## config.mk

```make
export PLATFORM = ihp-sg13g2
export DESIGN_NAME = uart_tx_arbiter
export DESIGN_NICKNAME = d
export VERILOG_FILES = /design/src/rtl/uart_tx_arbiter.sv
export SDC_FILE = /design/constraint.sdc
export NUM_CORES = 1
export LEC_CHECK = 0
export BUFFER_PORTS_ARGS = -buffer_cell sg13g2_buf_2
export CAP_MARGIN = 25
export CORE_MARGIN = 22
export CORE_UTILIZATION = 28
export DETAILED_ROUTE_END_ITERATION = 10
export PLACE_DENSITY = 0.48
export REMOVE_ABC_BUFFERS = 1
export SLEW_MARGIN = 25
export SYNTH_ARGS = -nofsm -noshare
export SYNTH_HDL_FRONTEND = slang
export SYNTH_SLANG_ARGS = --single-unit
```

## constraint.sdc

```tcl
create_clock -name clk -period 3.16 [get_ports clk]
set_clock_uncertainty 0.1 [all_clocks]
set_input_delay 0 -clock clk [delete_from_list [all_inputs] [get_ports clk]]
set_output_delay 0 -clock clk [all_outputs]
set_load 0.02 [all_outputs]
```

## src/rtl/uart_tx_arbiter.sv

```systemverilog
// Round-robin arbiter that lets four byte requesters share a single uart_send.
// Each grant owns one fixed-length frame slot, because uart_send has no busy flag.
module uart_tx_arbiter #(
  parameter int BIT_CYCLES = 10417,
  parameter int GAP_CYCLES = 16
) (
  input  logic        clk,
  input  logic        rst,
  input  logic [3:0]  req,
  input  logic [31:0] req_data,
  input  logic [3:0]  mask,
  output logic [3:0]  ack,
  output logic        tx_valid,
  output logic [7:0]  tx_data,
  output logic        busy,
  output logic [1:0]  grant_id
);

  localparam int FRAME_CYCLES = 10 * BIT_CYCLES + GAP_CYCLES;
  localparam int CNT_W        = $clog2(FRAME_CYCLES);
  // HOLD covers counter values 0 .. FRAME_CYCLES-2, i.e. FRAME_CYCLES-1 cycles.
  localparam logic [CNT_W-1:0] HOLD_LAST = CNT_W'(FRAME_CYCLES - 2);

  typedef enum logic [1:0] {IDLE, ISSUE, HOLD} state_t;

  state_t           state_q, state_d;
  logic [1:0]       ptr_q, ptr_d;
  logic [1:0]       grant_id_q, grant_id_d;
  logic [7:0]       tx_data_q, tx_data_d;
  logic [CNT_W-1:0] cnt_q, cnt_d;

  logic [3:0]       elig;
  logic [7:0]       req_bytes [4];
  logic             found;
  logic [1:0]       win;
  logic [1:0]       idx;

  genvar gi;
  generate
    for (gi = 0; gi < 4; gi++) begin : g_lane
      assign req_bytes[gi] = req_data[8*gi +: 8];
      assign ack[gi]       = (state_q == ISSUE) && (grant_id_q == 2'(gi));
    end
  endgenerate

  assign elig     = req & mask;
  assign tx_valid = (state_q == ISSUE);
  assign busy     = (state_q != IDLE);
  assign tx_data  = tx_data_q;
  assign grant_id = grant_id_q;

  // Scan from ptr upward; iterating high-to-low lets the closest-to-ptr bit win.
  always_comb begin
    found = 1'b0;
    win   = 2'd0;
    idx   = 2'd0;
    for (int k = 3; k >= 0; k--) begin
      idx = ptr_q + 2'(k);
      if (elig[idx]) begin
        found = 1'b1;
        win   = idx;
      end
    end
  end

  always_comb begin
    state_d    = state_q;
    ptr_d      = ptr_q;
    grant_id_d = grant_id_q;
    tx_data_d  = tx_data_q;
    cnt_d      = cnt_q;
    case (state_q)
      IDLE: begin
        if (found) begin
          state_d    = ISSUE;
          tx_data_d  = req_bytes[win];
          grant_id_d = win;
          ptr_d      = win + 2'd1;
          cnt_d      = '0;
        end
      end
      ISSUE: state_d = HOLD;
      HOLD: begin
        if (cnt_q == HOLD_LAST) begin
          state_d = IDLE;
        end else begin
          cnt_d = cnt_q + 1'b1;
        end
      end
      default: state_d = IDLE;
    endcase
  end

  always_ff @(posedge clk or posedge rst) begin
    if (rst) begin
      state_q    <= IDLE;
      ptr_q      <= 2'd0;
      grant_id_q <= 2'd0;
      tx_data_q  <= 8'h00;
      cnt_q      <= '0;
    end else begin
      state_q    <= state_d;
      ptr_q      <= ptr_d;
      grant_id_q <= grant_id_d;
      tx_data_q  <= tx_data_d;
      cnt_q      <= cnt_d;
    end
  end

endmodule

```

## Yosys cells after proc, flatten, opt, wreduce, memory -nomap -nowiden

Index checks and enable logic that the tools add are counted.

- Reduce and logical (&&, ||, !) cells: 11
- Add/sub/neg operators: 5
- Equal/unequal tests: 9
- Mux-type cells: 25
- Bitwise gates (word level): 2
- Magnitude comparators: 5

Operator list:

| kind | count |
|---|---|
| 2-to-1 mux 17 bit | 2 |
| case mux 17 bit (2 select lines) | 1 |
| adder 17 x 1 -> 17 bit (second input constant) | 1 |
| == test 17 bit (second input constant) | 1 |
| binary-select mux 8 bit (select 2 bit) | 1 |
| 2-to-1 mux 8 bit | 2 |
| less-than comparator 2 x 3 -> 1 bit (second input constant) | 4 |
| 2-to-1 mux 2 bit | 6 |
| binary-select mux 1 bit (select 2 bit) | 4 |
| 2-to-1 mux 1 bit | 8 |
| == test 2 bit (second input constant) | 3 |
| inequality test 2 bit (second input constant) | 3 |
| case mux 2 bit (3 select lines) | 1 |
| adder 2 x 1 -> 2 bit (second input constant) | 2 |
| adder 2 bit (second input constant) | 2 |
| bitwise AND 4 bit | 1 |
| == test 2 x 1 -> 1 bit (second input constant) | 2 |
| logical AND 1 bit | 4 |
| logical NOT 2 bit | 2 |
| AND reduction 2 bit | 2 |
| nonzero test 2 bit | 2 |
| >= comparator 3 bit (second input constant) | 1 |
| NOT 2 -> 3 bit | 1 |
| AND reduction 3 bit | 1 |

- Input port bits: 42
- Register bits: 31
- Output and inout port bits: 16
- Logic and storage cells: 62

## Longest topological paths before layout

Gate-level depths: netlist (run 1).

- Depth after elaboration: 11
- Gate-level depth with buffers: 9
- Depth with buffers taken out: 7

## Least setup slack after synthesis (run 1)

Ideal clock, no wire load.

- Path kind: reg2reg
- Start point: register cnt_q[4]
- End point: register cnt_q[13]
- Buffers on the path: 1
- Data required time: 2.941 ns
- Setup slack: 1.805 ns
- Stages on the path, launching flop included: 7
- Clock period less this slack: 1.355 ns
- Setup time: 0.119 ns
- Data arrival time: 1.136 ns
- Cell sequence: dfrbpq_1 nand4_1 or4_1 o21ai_1 buf_4 mux2_1 a21o_1

- Word-level cells in the longest chain between the ends: 3
- Elaborated cells between the ends (all ways): 6
- Those cells by class: add/sub: 1; eq/ne: 2; mux: 2; reduce/logical: 1

RTL lines:

| item | line | source |
|---|---|---|
| start: declaration | 30 | `logic [CNT_W-1:0] cnt_q, cnt_d;` |
| start signal: assignment | 106 | `cnt_q <= cnt_d;` |
| adder 17 x 1 -> 17 bit or == test 17 bit (tied branches) | 87, 84 |  |
| 2-to-1 mux 17 bit or inequality test 2 bit (tied branches) | -- |  |
| case mux 17 bit (2 select lines) or AND reduction 3 bit (tied branches) | -- |  |

Parallel ways exist; a longest one is shown, timed or not. The select of a mux whose other input is x is not followed.
A chain may end at the register's enable or synchronous reset.

## Final worst setup path (run 1)

- Start point: register ptr_q[1]
- End point: register tx_data_q[6] (netlist: tx_data[6])

- Word-level cells in the longest chain between the ends: 11
- Elaborated cells between the ends (all ways): 24
- Those cells by class: add/sub: 3; mux: 19; bitwise: 1; reduce/logical: 1

RTL lines:

| item | line | source |
|---|---|---|
| start: declaration | 27 | `logic [1:0] ptr_q, ptr_d;` |
| start signal: assignment | 103 | `ptr_q <= ptr_d;` |
| adder 2 bit | 58 | `idx = ptr_q + 2'(k);` |
| binary-select mux 1 bit (select 2 bit) | 59 | `if (elig[idx]) begin` |
| 2-to-1 mux 1 bit (implied by the code) | 59 |  |
| 2-to-1 mux 2 bit (4 in series) | 59 |  |
| NOT 2 -> 3 bit (implied by the code) | 76 | `tx_data_d = req_bytes[win];` |
| binary-select mux 8 bit (select 2 bit) | 76 |  |
| 2-to-1 mux 8 bit (implied by the code) (2 in series) | 76 |  |
| end signal: assignment | 105 | `tx_data_q <= tx_data_d;` |
| end: declaration | 29 | `logic [7:0] tx_data_q, tx_data_d;` |

Parallel ways exist; a longest one is shown, timed or not. The select of a mux whose other input is x is not followed.

==> metrics.txt, run 1 <==
# TYPE chip_impl_metric gauge
chip_impl_metric{name="area_delta_synth_final",unit="%"} 31.9
chip_impl_metric{name="cts_num_sinks",unit=""} 31
chip_impl_info{name="outcome",value="finished, final reports clean"} 1
chip_impl_info{name="ctsRootBufferMaster",value="buf_4"} 1
chip_impl_info{name="yosys-top-cells-area",value="dfrbpq_1, mux2_1, o21ai_1"} 1
chip_impl_metric{name="fillers",unit=""} 746
chip_impl_metric{name="yosysSeqAreaShare",unit="%"} 46.3
chip_impl_metric{name="finalNetCount",unit=""} 346
chip_impl_metric{name="floorplan.initialDensity",unit="%"} 28.7
chip_impl_metric{name="routedWlPerCell",unit="µm"} 24.0
chip_impl_metric{name="num_vias",unit=""} 1674
chip_impl_metric{name="global_route_wire_length_before_repair",unit="mm"} 11.4
chip_impl_metric{name="dp.final_hpwl",unit="mm"} 5.78
chip_impl_metric{name="peakVddDrop",unit="mV"} 2.47
chip_impl_metric{name="power_per_cell_area",unit="nW/µm²"} 321
chip_impl_metric{name="critPathRequiredTime",unit="ns"} 3.16
chip_impl_metric{name="clkTransAtPathRegs",unit="ns"} 0.04
chip_impl_metric{name="number_of_pins_with_negative_max_slew_slack_in_the_final_report",unit=""} 0
chip_impl_metric{name="number_of_remaining_drc_errors",unit=""} 0
chip_impl_metric{name="placement.io_buffers",unit=""} 57
chip_impl_metric{name="first_global_vias",unit=""} 1738
chip_impl_metric{name="vias_per_cell",unit=""} 5.52
chip_impl_metric{name="multi_input_comb_area",unit="µm²"} 1530
chip_impl_metric{name="cts_made_buffers",unit=""} 9
chip_impl_metric{name="post-synth-top-area-fraction",unit="%"} 46.3
chip_impl_metric{name="taps",unit=""} 0
chip_impl_metric{name="setup_viol_count_final",unit=""} 0
chip_impl_info{name="holdCritPathClass",value="input port to register"} 1
chip_impl_info{name="cts_tree",value="done"} 1
chip_impl_metric{name="synth_area_per_cell",unit="µm²"} 15.9
chip_impl_metric{name="slew-limit-headroom",unit="%"} 85.4
chip_impl_metric{name="total_neg_setup_slack",unit="ns"} 0
chip_impl_metric{name="worstMarginPinSlew",unit="ns"} 0.365
chip_impl_metric{name="timing.final.crit_share",unit="%"} 78.2
chip_impl_metric{name="detailedRoute.firstIterationViolations",unit=""} 76
chip_impl_metric{name="floorplan.io_pins",unit=""} 58
chip_impl_metric{name="fmax",unit="MHz"} 405
chip_impl_metric{name="timing.critical_path.fanout_max",unit=""} 8
chip_impl_metric{name="globalRoute.totalOverflow",unit=""} 0
chip_impl_metric{name="cts_max_path_buffers",unit=""} 2
chip_impl_metric{name="antenna_found_initial",unit=""} 0
chip_impl_metric{name="layout-drive-gt1-share",unit="%"} 21.8
chip_impl_metric{name="unique_cell_type_count_in_the_yosys_netlist",unit=""} 24
chip_impl_info{name="post-synth-top-count-cell",value="dfrbpq_1"} 1
chip_impl_metric{name="routability_congestion_estimate",unit=""} 0.508
chip_impl_metric{name="drtAntennaViolNets",unit=""} 0
chip_impl_metric{name="fanout_violations",unit=""} 0
chip_impl_metric{name="utilization",unit="%"} 37.9
chip_impl_metric{name="report.final.hold_viol_count",unit=""} 0
chip_impl_metric{name="antennaDiodeCount",unit=""} 0
chip_impl_info{name="synthFlopType",value="dfrbpq_1"} 1
chip_impl_metric{name="metal4WireLength",unit="µm"} 43
chip_impl_metric{name="number_of_h_tree_levels",unit=""} 3
chip_impl_info{name="crit_type",value="register to register"} 1
chip_impl_metric{name="post_layout_nonfiller_instances",unit=""} 303
chip_impl_metric{name="register_area",unit="µm²"} 1520
chip_impl_metric{name="post-route-worst-setup-slack",unit="ns"} 0.689
chip_impl_metric{name="synth.cell_area",unit="µm²"} 3280
chip_impl_metric{name="design.core.area",unit="µm²"} 11400
chip_impl_metric{name="power.leakage",unit="nW"} 466
chip_impl_metric{name="drv_cap",unit=""} 0
chip_impl_metric{name="rows",unit=""} 28
chip_impl_metric{name="drt-metal2-wl",unit="mm"} 4.43
chip_impl_info{name="setup.worst_path.end_class",value="register"} 1
chip_impl_info{name="rsz_0062_raised_after_global_routing",value="false"} 1
chip_impl_metric{name="numPlacedInstances",unit=""} 268
chip_impl_info{name="leading_cell_types_by_count_after_synthesis",value="dfrbpq_1, o21ai_1, inv_1, mux2_1, nor2_1"} 1
chip_impl_metric{name="wl_metal3",unit="mm"} 2.78
chip_impl_metric{name="fp.dieW",unit="µm"} 152
chip_impl_metric{name="die_area",unit="µm²"} 23200
chip_impl_metric{name="clock_latency_at_the_later_pin_of_the_worst_skew_pair",unit="ns"} 0.22
chip_impl_metric{name="worst-endpoint-arrival",unit="ns"} 2.47
chip_impl_metric{name="synth_seq_cells",unit=""} 31
chip_impl_metric{name="fin_crit",unit="ns"} 2.47
chip_impl_metric{name="pre_repair_dr_iteration_count",unit=""} 4
chip_impl_info{name="yosys.area.top_type",value="dfrbpq_1"} 1
chip_impl_metric{name="synth_cells",unit=""} 206
chip_impl_metric{name="floorplan.die.height",unit="µm"} 152
chip_impl_metric{name="post_placement_worst_setup_slack",unit="ns"} 1.28
chip_impl_metric{name="gr-usage-all-layers",unit="%"} 4.46
chip_impl_metric{name="routed_wirelength",unit="mm"} 7.26
chip_impl_metric{name="synthesis.yosys.warnings",unit=""} 1
chip_impl_info{name="critical_path.startpoint_type",value="register"} 1
chip_impl_metric{name="maximum_number_of_pins_on_one_net_before_global_route_repair",unit=""} 9
-- path summary, 6_finish.rpt --
check                      slack, ns  cells past startpoint                     end              startpoint
max in group asynchronous       2.13                      5   cnt_q[14]$_DFFE_PP0P_                     rst
hold / removal                  0.10                      6    ptr_q[1]$_DFFE_PP0P_                  req[2]
min in group asynchronous       0.36                      3  tx_data[3]$_DFFE_PP0P_                     rst
setup reg to reg                0.69                     10  tx_data[6]$_DFFE_PP0P_    ptr_q[1]$_DFFE_PP0P_
setup / recovery                0.69                     10  tx_data[6]$_DFFE_PP0P_    ptr_q[1]$_DFFE_PP0P_
hold reg to reg                 0.20                      2  tx_data[0]$_DFFE_PP0P_  tx_data[0]$_DFFE_PP0P_
-- power breakdown --
group / internal (mW) / switching, mW / total, mW
logic: 0.226 / 0.255 / 0.481
clock network: 0.105 / 0.0918 / 0.197
registers: 0.666 / 0.0426 / 0.709
total: 0.997 / 0.390 / 1.39
-- logic make-up (layout without fill, tap and decap cells) --
kind of cell | Yosys count | after routing | synth area share (%)
xor+xnor | 9 | 9 | 3.98
simple gates | 74 | 74 | 19.5
compound gates | 44 | 44 | 13.2
buf+inv | 30 | 127 | 7.08
mux | 18 | 18 | 9.96
flops | 31 | 31 | 46.3
-- sequential cells by signal, summed over array words and instances, names as in the netlist --
name	count
cnt_q	17
grant_id	2
ptr_q	2
state_q	2
tx_data	8
-- what timing repair did --
action                                 CTS  global route
resized for setup                        0             0
endpoints found under the hold margin   11             0
hold buffers                            25             0
setup buffers                            0             0
-- critical path, cell delays in order (launching register included) --
cell and delay [ns]:
dfrbpq_1 0.22, a21oi_1 0.11, a21oi_1 0.09, a21oi_1 0.20, buf_1 0.26, buf_1 0.26
mux2_1 0.21, dlygate4sd3_1 0.38, a22oi_1 0.09, dlygate4sd3_1 0.40, o21ai_1 0.04
-- metrics by stage --
stage	instance area, µm²	power (mW)	hold slack (ns)
CTS	4330	1.40	0.0989
detailed placement	3780	1.14	0.160
floorplan	3160	0.975	0.0987
finish	4330	1.39	0.102
global placement	3780	1.15	0.162
global route	4330	1.47	0.131
-- per-layer routing --
metal | vias to the layer above | global-route usage [%] | share of wire, %
Metal4 | 0 | 0 | 0.59
Metal1 | 921 | - | -
Metal5 | - | 0 | 0
Metal3 | 10 | 5.94 | 38
Metal2 | 743 | 12.8 | 61
-- cells in the final DEF (no fill, tap or decap) --
| master | synthesis | final |
|---|---|---|
| buf_2 | 2 | 57 |
| dfrbpq_1 | 31 | 31 |
| dlygate4sd3_1 | 0 | 25 |
| o21ai_1 | 22 | 22 |
| inv_1 | 20 | 21 |
| mux2_1 | 18 | 18 |
| nor2_1 | 18 | 18 |
| buf_1 | 4 | 15 |
| nand2_1 | 12 | 12 |
| nor3_1 | 11 | 11 |
| a22oi_1 | 9 | 9 |
| xnor2_1 | 9 | 9 |
| buf_4 | 2 | 9 |
| a21oi_1 | 8 | 8 |
| nor2b_1 | 6 | 6 |
| a21o_1 | 5 | 5 |
| nand3_1 | 5 | 5 |
| nand2b_1 | 5 | 5 |
| and2_1 | 4 | 4 |
| or2_1 | 4 | 4 |
| nor4_1 | 4 | 4 |
| nand4_1 | 3 | 3 |
| nand3b_1 | 1 | 1 |
| or4_1 | 1 | 1 |
-- layout make-up --
cell class | instances | area share, %
clock buffers | 9 | 3.02
multi-input cells | 145 | 35.3
clock inverters | 1 | 0.126
repair buffers | 97 | 23.9
flip-flops and latches | 31 | 35.1
inverters | 20 | 2.52
(Power assumes the default switching activity.)
==> run 2, diff against run 1 <==
- ABC_AREA: not set -> 1
- clock period: 3.16 -> 2.1 ns (I/O delays scaled with it)
==> metrics.txt, run 2 <==
# TYPE chip_impl_metric gauge
chip_impl_info{name="critical_path.cell_chain",value="buf_2 > inv_8 > nand2_1 > nand2_1 > nor2_2 > nor2_2 > nand2_2 > nand3b_1 > buf_1 > nand3_1 > nand3_1 > nand2_1 > nand2_1 > nand2_1"} 1
chip_impl_info{name="ctsRootBufferMaster",value="buf_4"} 1
chip_impl_info{name="leading_cell_types_by_count_after_synthesis",value="nand2_1, nand3_1, inv_1, dfrbpq_1"} 1
chip_impl_metric{name="clock_latency_at_the_later_pin_of_the_worst_skew_pair",unit="ns"} 0.22
chip_impl_info{name="synthFlopType",value="dfrbpq_1"} 1
chip_impl_metric{name="cts.hold.buffers_added",unit=""} 0
chip_impl_info{name="yosys.area.top_type",value="dfrbpq_1"} 1
chip_impl_info{name="crit-reg2reg-capture",value="tx_data[5]$_DFFE_PP0P_"} 1
chip_impl_metric{name="clkTransAtPathRegs",unit="ns"} 0.04
chip_impl_metric{name="total_neg_setup_slack",unit="ns"} 0
chip_impl_metric{name="power_per_cell_area",unit="nW/µm²"} 609
chip_impl_metric{name="yosysSeqAreaShare",unit="%"} 37.2
chip_impl_info{name="worstReg2RegStart",value="ptr_q[0]$_DFFE_PP0P_"} 1
chip_impl_metric{name="timing.critical_path.fanout_max",unit=""} 8
chip_impl_metric{name="floorplan.initialDensity",unit="%"} 28.9
chip_impl_info{name="rsz_0062_raised_after_global_routing",value="false"} 1
chip_impl_metric{name="synth.cell_area",unit="µm²"} 4080
chip_impl_metric{name="design.core.area",unit="µm²"} 14100
chip_impl_metric{name="antennaDiodeCount",unit=""} 0
chip_impl_info{name="critical_path.startpoint_type",value="register"} 1
chip_impl_metric{name="routability_congestion_estimate",unit=""} 0.530
chip_impl_metric{name="vias_per_cell",unit=""} 5.45
chip_impl_metric{name="dp.final_hpwl",unit="mm"} 6.98
chip_impl_info{name="max_stage_delay_cell_worst_path",value="nand3b_1"} 1
chip_impl_metric{name="num_vias",unit=""} 2136
chip_impl_metric{name="layout-drive-gt1-share",unit="%"} 24.7
chip_impl_info{name="outcome",value="finished, final reports clean"} 1
chip_impl_metric{name="placement.io_buffers",unit=""} 57
chip_impl_metric{name="rows",unit=""} 31
chip_impl_metric{name="numPlacedInstances",unit=""} 382
chip_impl_metric{name="setup_viol_count_final",unit=""} 0
chip_impl_metric{name="cts_made_buffers",unit=""} 9
chip_impl_metric{name="floorplan.die.height",unit="µm"} 165
chip_impl_info{name="yosys-top-cells-area",value="dfrbpq_1, nand3_1, nand2_1"} 1
chip_impl_metric{name="timing.final.crit_share",unit="%"} 80.5
chip_impl_metric{name="power.leakage",unit="nW"} 605
chip_impl_metric{name="fanout_violations",unit=""} 0
chip_impl_metric{name="slew-limit-headroom",unit="%"} 88.6
chip_impl_metric{name="drv_cap",unit=""} 0
chip_impl_info{name="crit_path_frequent_cell",value="nand2_1"} 1
chip_impl_metric{name="antenna_found_initial",unit=""} 0
chip_impl_metric{name="detailedRoute.firstIterationViolations",unit=""} 122
chip_impl_metric{name="fin_crit",unit="ns"} 1.69
chip_impl_info{name="hp-start",value="req_data[2]"} 1
chip_impl_info{name="holdCritPathClass",value="input port to register"} 1
chip_impl_metric{name="postCtsSetupBuffers",unit=""} 0
chip_impl_metric{name="synth_area_per_cell",unit="µm²"} 12.8
chip_impl_metric{name="post_layout_nonfiller_instances",unit=""} 392
chip_impl_metric{name="area_delta_synth_final",unit="%"} 12.5
chip_impl_metric{name="pre_repair_dr_iteration_count",unit=""} 4
chip_impl_metric{name="unique_cell_type_count_in_the_yosys_netlist",unit=""} 31
chip_impl_metric{name="worstMarginPinSlew",unit="ns"} 0.285
chip_impl_metric{name="global_route_wire_length_before_repair",unit="mm"} 13.9
chip_impl_metric{name="finalNetCount",unit=""} 435
chip_impl_metric{name="peakVddDrop",unit="mV"} 8.57
chip_impl_metric{name="drt-metal2-wl",unit="mm"} 4.51
chip_impl_metric{name="largest_register_ffs",unit=""} 17
chip_impl_metric{name="worst-endpoint-arrival",unit="ns"} 1.69
chip_impl_metric{name="metal4WireLength",unit="µm"} 50
chip_impl_metric{name="number_of_h_tree_levels",unit=""} 3
chip_impl_metric{name="critical_path.n_buffers_inverters",unit=""} 3
chip_impl_metric{name="routed_wirelength",unit="mm"} 8.41
chip_impl_metric{name="critPathRequiredTime",unit="ns"} 2.10
chip_impl_info{name="register_with_the_most_flip_flops",value="cnt_q"} 1
chip_impl_metric{name="fmax",unit="MHz"} 592
chip_impl_metric{name="taps",unit=""} 0
chip_impl_metric{name="reg2regPathDepth",unit=""} 14
chip_impl_info{name="cpLargestDelayFamily",value="simple AND/OR/NAND/NOR gates"} 1
chip_impl_metric{name="holdPathStages",unit=""} 7
chip_impl_metric{name="wl_metal3",unit="mm"} 3.84
chip_impl_info{name="layout_commonest_cell",value="nand2_1"} 1
chip_impl_metric{name="number_of_remaining_drc_errors",unit=""} 0
chip_impl_metric{name="globalRoute.totalOverflow",unit=""} 0
chip_impl_metric{name="number_of_pins_with_negative_max_slew_slack_in_the_final_report",unit=""} 0
chip_impl_info{name="worst_hold_path.endpoint",value="tx_data[2]$_DFFE_PP0P_"} 1
chip_impl_metric{name="routedWlPerCell",unit="µm"} 21.4
chip_impl_metric{name="post-synth-top-area-fraction",unit="%"} 37.2
chip_impl_metric{name="maximum_number_of_pins_on_one_net_before_global_route_repair",unit=""} 9
chip_impl_metric{name="floorplan.io_pins",unit=""} 58
chip_impl_metric{name="synth_seq_cells",unit=""} 31
chip_impl_metric{name="critical-path-max-stage-delay",unit="ns"} 0.25
chip_impl_metric{name="fp.dieW",unit="µm"} 165
chip_impl_info{name="crit_type",value="register to register"} 1
chip_impl_metric{name="gr-usage-all-layers",unit="%"} 4.52
chip_impl_metric{name="die_area",unit="µm²"} 27200
chip_impl_metric{name="synthesis.yosys.warnings",unit=""} 1
chip_impl_info{name="final_cell_mix",value="nand2_1, nand3_1, buf_2, inv_1, dfrbpq_1"} 1
chip_impl_metric{name="regToRegSetupSlack",unit="ns"} 0.41
chip_impl_metric{name="cts_num_sinks",unit=""} 31
chip_impl_metric{name="synth_cells",unit=""} 319
chip_impl_metric{name="first_global_vias",unit=""} 2298
chip_impl_info{name="setup.worst_path.end_class",value="register"} 1
chip_impl_metric{name="report.final.hold_viol_count",unit=""} 0
chip_impl_metric{name="cts_resized",unit=""} 0
chip_impl_metric{name="cts_max_path_buffers",unit=""} 2
chip_impl_info{name="cts_tree",value="done"} 1
chip_impl_info{name="post-synth-top-count-cell",value="nand2_1"} 1
chip_impl_metric{name="drtAntennaViolNets",unit=""} 0
## run 2: cell families after synthesis
group,Yosys count,synth area share [%]
and+or+nand+nor,186,40.5
xor gates and xnor gates,2,0.711
AOI/OAI and AO/OA,25,5.82
DFF,31,37.2
buffers and inverters,75,15.8
## run 2: metal layers
layer	track usage, %	up-vias	part of all wire, %
Metal1	-	1187	-
Metal2	11.5	936	54
Metal3	7.07	13	46
Metal4	0	0	0.59
Metal5	0	-	0
## run 2: worst max path at each step
stage,from,to,slack (ns),cells past startpoint
detailed placement,ptr_q[0]$_DFFE_PP0P_,tx_data[0]$_DFFE_PP0P_,0.41,14
global placement,ptr_q[0]$_DFFE_PP0P_,tx_data[7]$_DFFE_PP0P_,0.43,13
CTS,ptr_q[0]$_DFFE_PP0P_,tx_data[0]$_DFFE_PP0P_,0.39,14
floorplan,ptr_q[0]$_DFFE_PP0P_,tx_data[0]$_DFFE_PP0P_,0.54,11
finish,ptr_q[0]$_DFFE_PP0P_,tx_data[5]$_DFFE_PP0P_,0.41,14
global route,ptr_q[0]$_DFFE_PP0P_,tx_data[5]$_DFFE_PP0P_,0.13,14
## run 2: stage by stage
step	instance area, µm²	util (%)	hold slack [ns]	total power, mW	setup slack (ns)
after detailed placement	4460	31.6	0.165	2.53	0.414
after floorplan	3800	-	0.0988	2.07	0.544
after global routing	4590	32.5	0.0488	3.06	0.133
final	4590	32.5	0.0422	2.80	0.410
after CTS	4590	32.5	0.0264	2.84	0.389
after global placement	4460	31.6	0.171	2.53	0.427
## run 2: tightest hold or removal path, stage by stage
cell and delay (ns):
buf_2 0.06, inv_1 0.03, nand3_1 0.07, nand3_1 0.05
nand2_1 0.05, nand2_1 0.03, nand2_1 0.04
## run 2: final cells by class
cell class	count	area (µm²)
multi-input cells	213	1920
clock inverters	1	5.44
flip-flops and latches	31	1520
repair buffers	76	657
inverters	62	361
clock buffers	9	131
fillers	989	9520
## run 2: power breakdown
part / switching [mW] / internal, mW
logic: 0.895 / 0.500
clock network: 0.137 / 0.158
registers: 0.0740 / 1.03
total: 1.11 / 1.69
==> run 3, diff against run 2 <==
- ABC_AREA: 1 -> 0
- PLACE_DENSITY: 0.48 -> 0.5
- clock period: 2.1 -> 1.5 ns (I/O delays scaled with it)
==> metrics.txt, run 3 (synthesized netlist as in run 1, its figures left out) <==
# TYPE chip_impl_metric gauge
chip_impl_metric{name="cts_made_buffers",unit=""} 9
chip_impl_metric{name="routed_wirelength",unit="mm"} 7.50
chip_impl_metric{name="detailedRoute.firstIterationViolations",unit=""} 48
chip_impl_metric{name="critPathRequiredTime",unit="ns"} 1.50
chip_impl_metric{name="report.final.hold_viol_count",unit=""} 0
chip_impl_metric{name="number_of_remaining_drc_errors",unit=""} 0
chip_impl_metric{name="worstMarginPinSlew",unit="ns"} 0.379
chip_impl_metric{name="slew-limit-headroom",unit="%"} 84.9
chip_impl_metric{name="fanout_violations",unit=""} 0
chip_impl_metric{name="die_area",unit="µm²"} 23200
chip_impl_metric{name="timing.final.crit_share",unit="%"} 91.5
chip_impl_metric{name="cts_max_path_buffers",unit=""} 2
chip_impl_metric{name="timing.critical_path.fanout_max",unit=""} 8
chip_impl_metric{name="dp.final_hpwl",unit="mm"} 5.69
chip_impl_metric{name="gr-usage-all-layers",unit="%"} 4.52
chip_impl_metric{name="globalRoute.totalOverflow",unit=""} 0
chip_impl_metric{name="routedWlPerCell",unit="µm"} 23.2
chip_impl_metric{name="floorplan.initialDensity",unit="%"} 28.7
chip_impl_metric{name="clkTransAtPathRegs",unit="ns"} 0.04
chip_impl_metric{name="number_of_h_tree_levels",unit=""} 3
chip_impl_metric{name="post_layout_nonfiller_instances",unit=""} 323
chip_impl_metric{name="clock_latency_at_the_later_pin_of_the_worst_skew_pair",unit="ns"} 0.22
chip_impl_metric{name="maximum_number_of_pins_on_one_net_before_global_route_repair",unit=""} 9
chip_impl_info{name="cpLargestDelayFamily",value="simple AND/OR/NAND/NOR gates"} 1
chip_impl_metric{name="setup_viol_count_final",unit=""} 0
chip_impl_metric{name="post_placement_worst_setup_slack",unit="ns"} 0.0521
chip_impl_metric{name="drv_cap",unit=""} 0
chip_impl_metric{name="vias_per_cell",unit=""} 5.55
chip_impl_info{name="layout_commonest_cell",value="buf_2"} 1
chip_impl_info{name="cts_tree",value="done"} 1
chip_impl_metric{name="antennaDiodeCount",unit=""} 0
chip_impl_metric{name="whs",unit="ns"} 0.00909
chip_impl_info{name="critical_path.startpoint_type",value="register"} 1
chip_impl_info{name="register_with_the_most_flip_flops",value="cnt_q"} 1
chip_impl_info{name="outcome",value="finished, final reports clean"} 1
chip_impl_info{name="crit_type",value="register to register"} 1
chip_impl_metric{name="critical-path-max-stage-delay",unit="ns"} 0.20
chip_impl_metric{name="critical_path.n_buffers_inverters",unit=""} 2
chip_impl_info{name="holdCritPathClass",value="input port to async pin"} 1
chip_impl_metric{name="fillers",unit=""} 723
chip_impl_metric{name="wl_metal3",unit="mm"} 3.08
chip_impl_metric{name="power.leakage",unit="nW"} 456
chip_impl_metric{name="peakVddDrop",unit="mV"} 4.51
chip_impl_metric{name="metal4WireLength",unit="µm"} 85
chip_impl_metric{name="register_area",unit="µm²"} 1520
chip_impl_metric{name="routability_congestion_estimate",unit=""} 0.529
chip_impl_metric{name="floorplan.die.height",unit="µm"} 152
chip_impl_metric{name="global_route_wire_length_before_repair",unit="mm"} 11.8
chip_impl_metric{name="first_global_vias",unit=""} 1869
chip_impl_metric{name="multi_input_comb_area",unit="µm²"} 1530
chip_impl_metric{name="placement.io_buffers",unit=""} 57
chip_impl_info{name="rsz_0062_raised_after_global_routing",value="false"} 1
chip_impl_metric{name="taps",unit=""} 0
chip_impl_info{name="max_stage_delay_cell_worst_path",value="dfrbpq_1"} 1
chip_impl_metric{name="power_per_cell_area",unit="nW/µm²"} 634
chip_impl_metric{name="numPlacedInstances",unit=""} 280
chip_impl_metric{name="floorplan.io_pins",unit=""} 58
chip_impl_metric{name="layout-drive-gt1-share",unit="%"} 23.2
chip_impl_metric{name="area_delta_synth_final",unit="%"} 39.2
chip_impl_metric{name="fmax",unit="MHz"} 729
chip_impl_metric{name="drtAntennaViolNets",unit=""} 0
chip_impl_metric{name="fin_crit",unit="ns"} 1.37
chip_impl_metric{name="pre_repair_dr_iteration_count",unit=""} 4
chip_impl_metric{name="design.core.area",unit="µm²"} 11400
chip_impl_metric{name="drt-metal2-wl",unit="mm"} 4.33
chip_impl_metric{name="rows",unit=""} 28
chip_impl_metric{name="finalNetCount",unit=""} 366
chip_impl_info{name="critical_path.cell_chain",value="nand4_1 > or4_1 > o21ai_1 > buf_2 > buf_2 > nor2_1 > o21ai_1 > o21ai_1"} 1
chip_impl_metric{name="num_vias",unit=""} 1792
chip_impl_metric{name="cts_num_sinks",unit=""} 31
chip_impl_info{name="crit_path_frequent_cell",value="o21ai_1"} 1
chip_impl_metric{name="number_of_pins_with_negative_max_slew_slack_in_the_final_report",unit=""} 0
chip_impl_info{name="ctsRootBufferMaster",value="buf_4"} 1
chip_impl_info{name="setup.worst_path.end_class",value="register"} 1
chip_impl_metric{name="fp.dieW",unit="µm"} 152
chip_impl_metric{name="post-route-worst-setup-slack",unit="ns"} 0.128
chip_impl_metric{name="worst-endpoint-arrival",unit="ns"} 1.37
chip_impl_info{name="final_cell_mix",value="buf_2, dlygate4sd3_1, dfrbpq_1, o21ai_1, inv_1"} 1
chip_impl_metric{name="largest_register_ffs",unit=""} 17
chip_impl_metric{name="antenna_found_initial",unit=""} 0
==> run 3: power breakdown <==
group,switching [mW],internal (mW)
logic,0.535,0.452
clock network,0.193,0.221
registers,0.0903,1.40
total,0.818,2.08
==> run 3: metrics by stage <==
step           util [%]  setup TNS [ns]  power, mW  instance area [µm²]
6_report           40.0               0       2.90                 4570
4_1_cts            39.8               0       2.91                 4550
5_1_grt            40.0               0       3.07                 4570
3_3_place_gp       34.1               0       2.43                 3900
3_5_place_dp       34.1               0       2.43                 3900
2_1_floorplan         -           -6.48       2.05                 3160
==> run 3: final cells by class <==
cell class	count	area share, %
clock buffers	9	2.86
inverters	20	2.38
clock inverters	1	0.119
multi-input cells	145	33.5
repair buffers	117	27.9
flip-flops and latches	31	33.3
==> run 3: final timing paths <==
path | start | endpoint | slack (ns) | cells past startpoint
min reg2reg | tx_data[7]$_DFFE_PP0P_ | tx_data[7]$_DFFE_PP0P_ | 0.20 | 2
max | cnt_q[5]$_DFFE_PP0P_ | cnt_q[14]$_DFFE_PP0P_ | 0.13 | 8
min | rst | cnt_q[7]$_DFFE_PP0P_ | 0.009 | 2
max in group asynchronous | rst | cnt_q[10]$_DFFE_PP0P_ | 0.98 | 3
min in group clk | req[2] | ptr_q[1]$_DFFE_PP0P_ | 0.10 | 6
max reg2reg | cnt_q[5]$_DFFE_PP0P_ | cnt_q[14]$_DFFE_PP0P_ | 0.13 | 8
==> run 3: timing repair <==
action	in CTS	in global routing
hold buffers	32	0
resized for setup	0	3
endpoints found under the hold margin	8	0
endpoints found under the setup margin	0	9
setup buffers	0	1
==> run 3: routing by layer <==
layer | track usage [%] | up-vias | share of wire, %
Metal1 | - | 961 | -
Metal2 | 12.1 | 809 | 58
Metal3 | 6.68 | 22 | 41
Metal4 | 0 | 0 | 1.1
Metal5 | 0 | - | 0
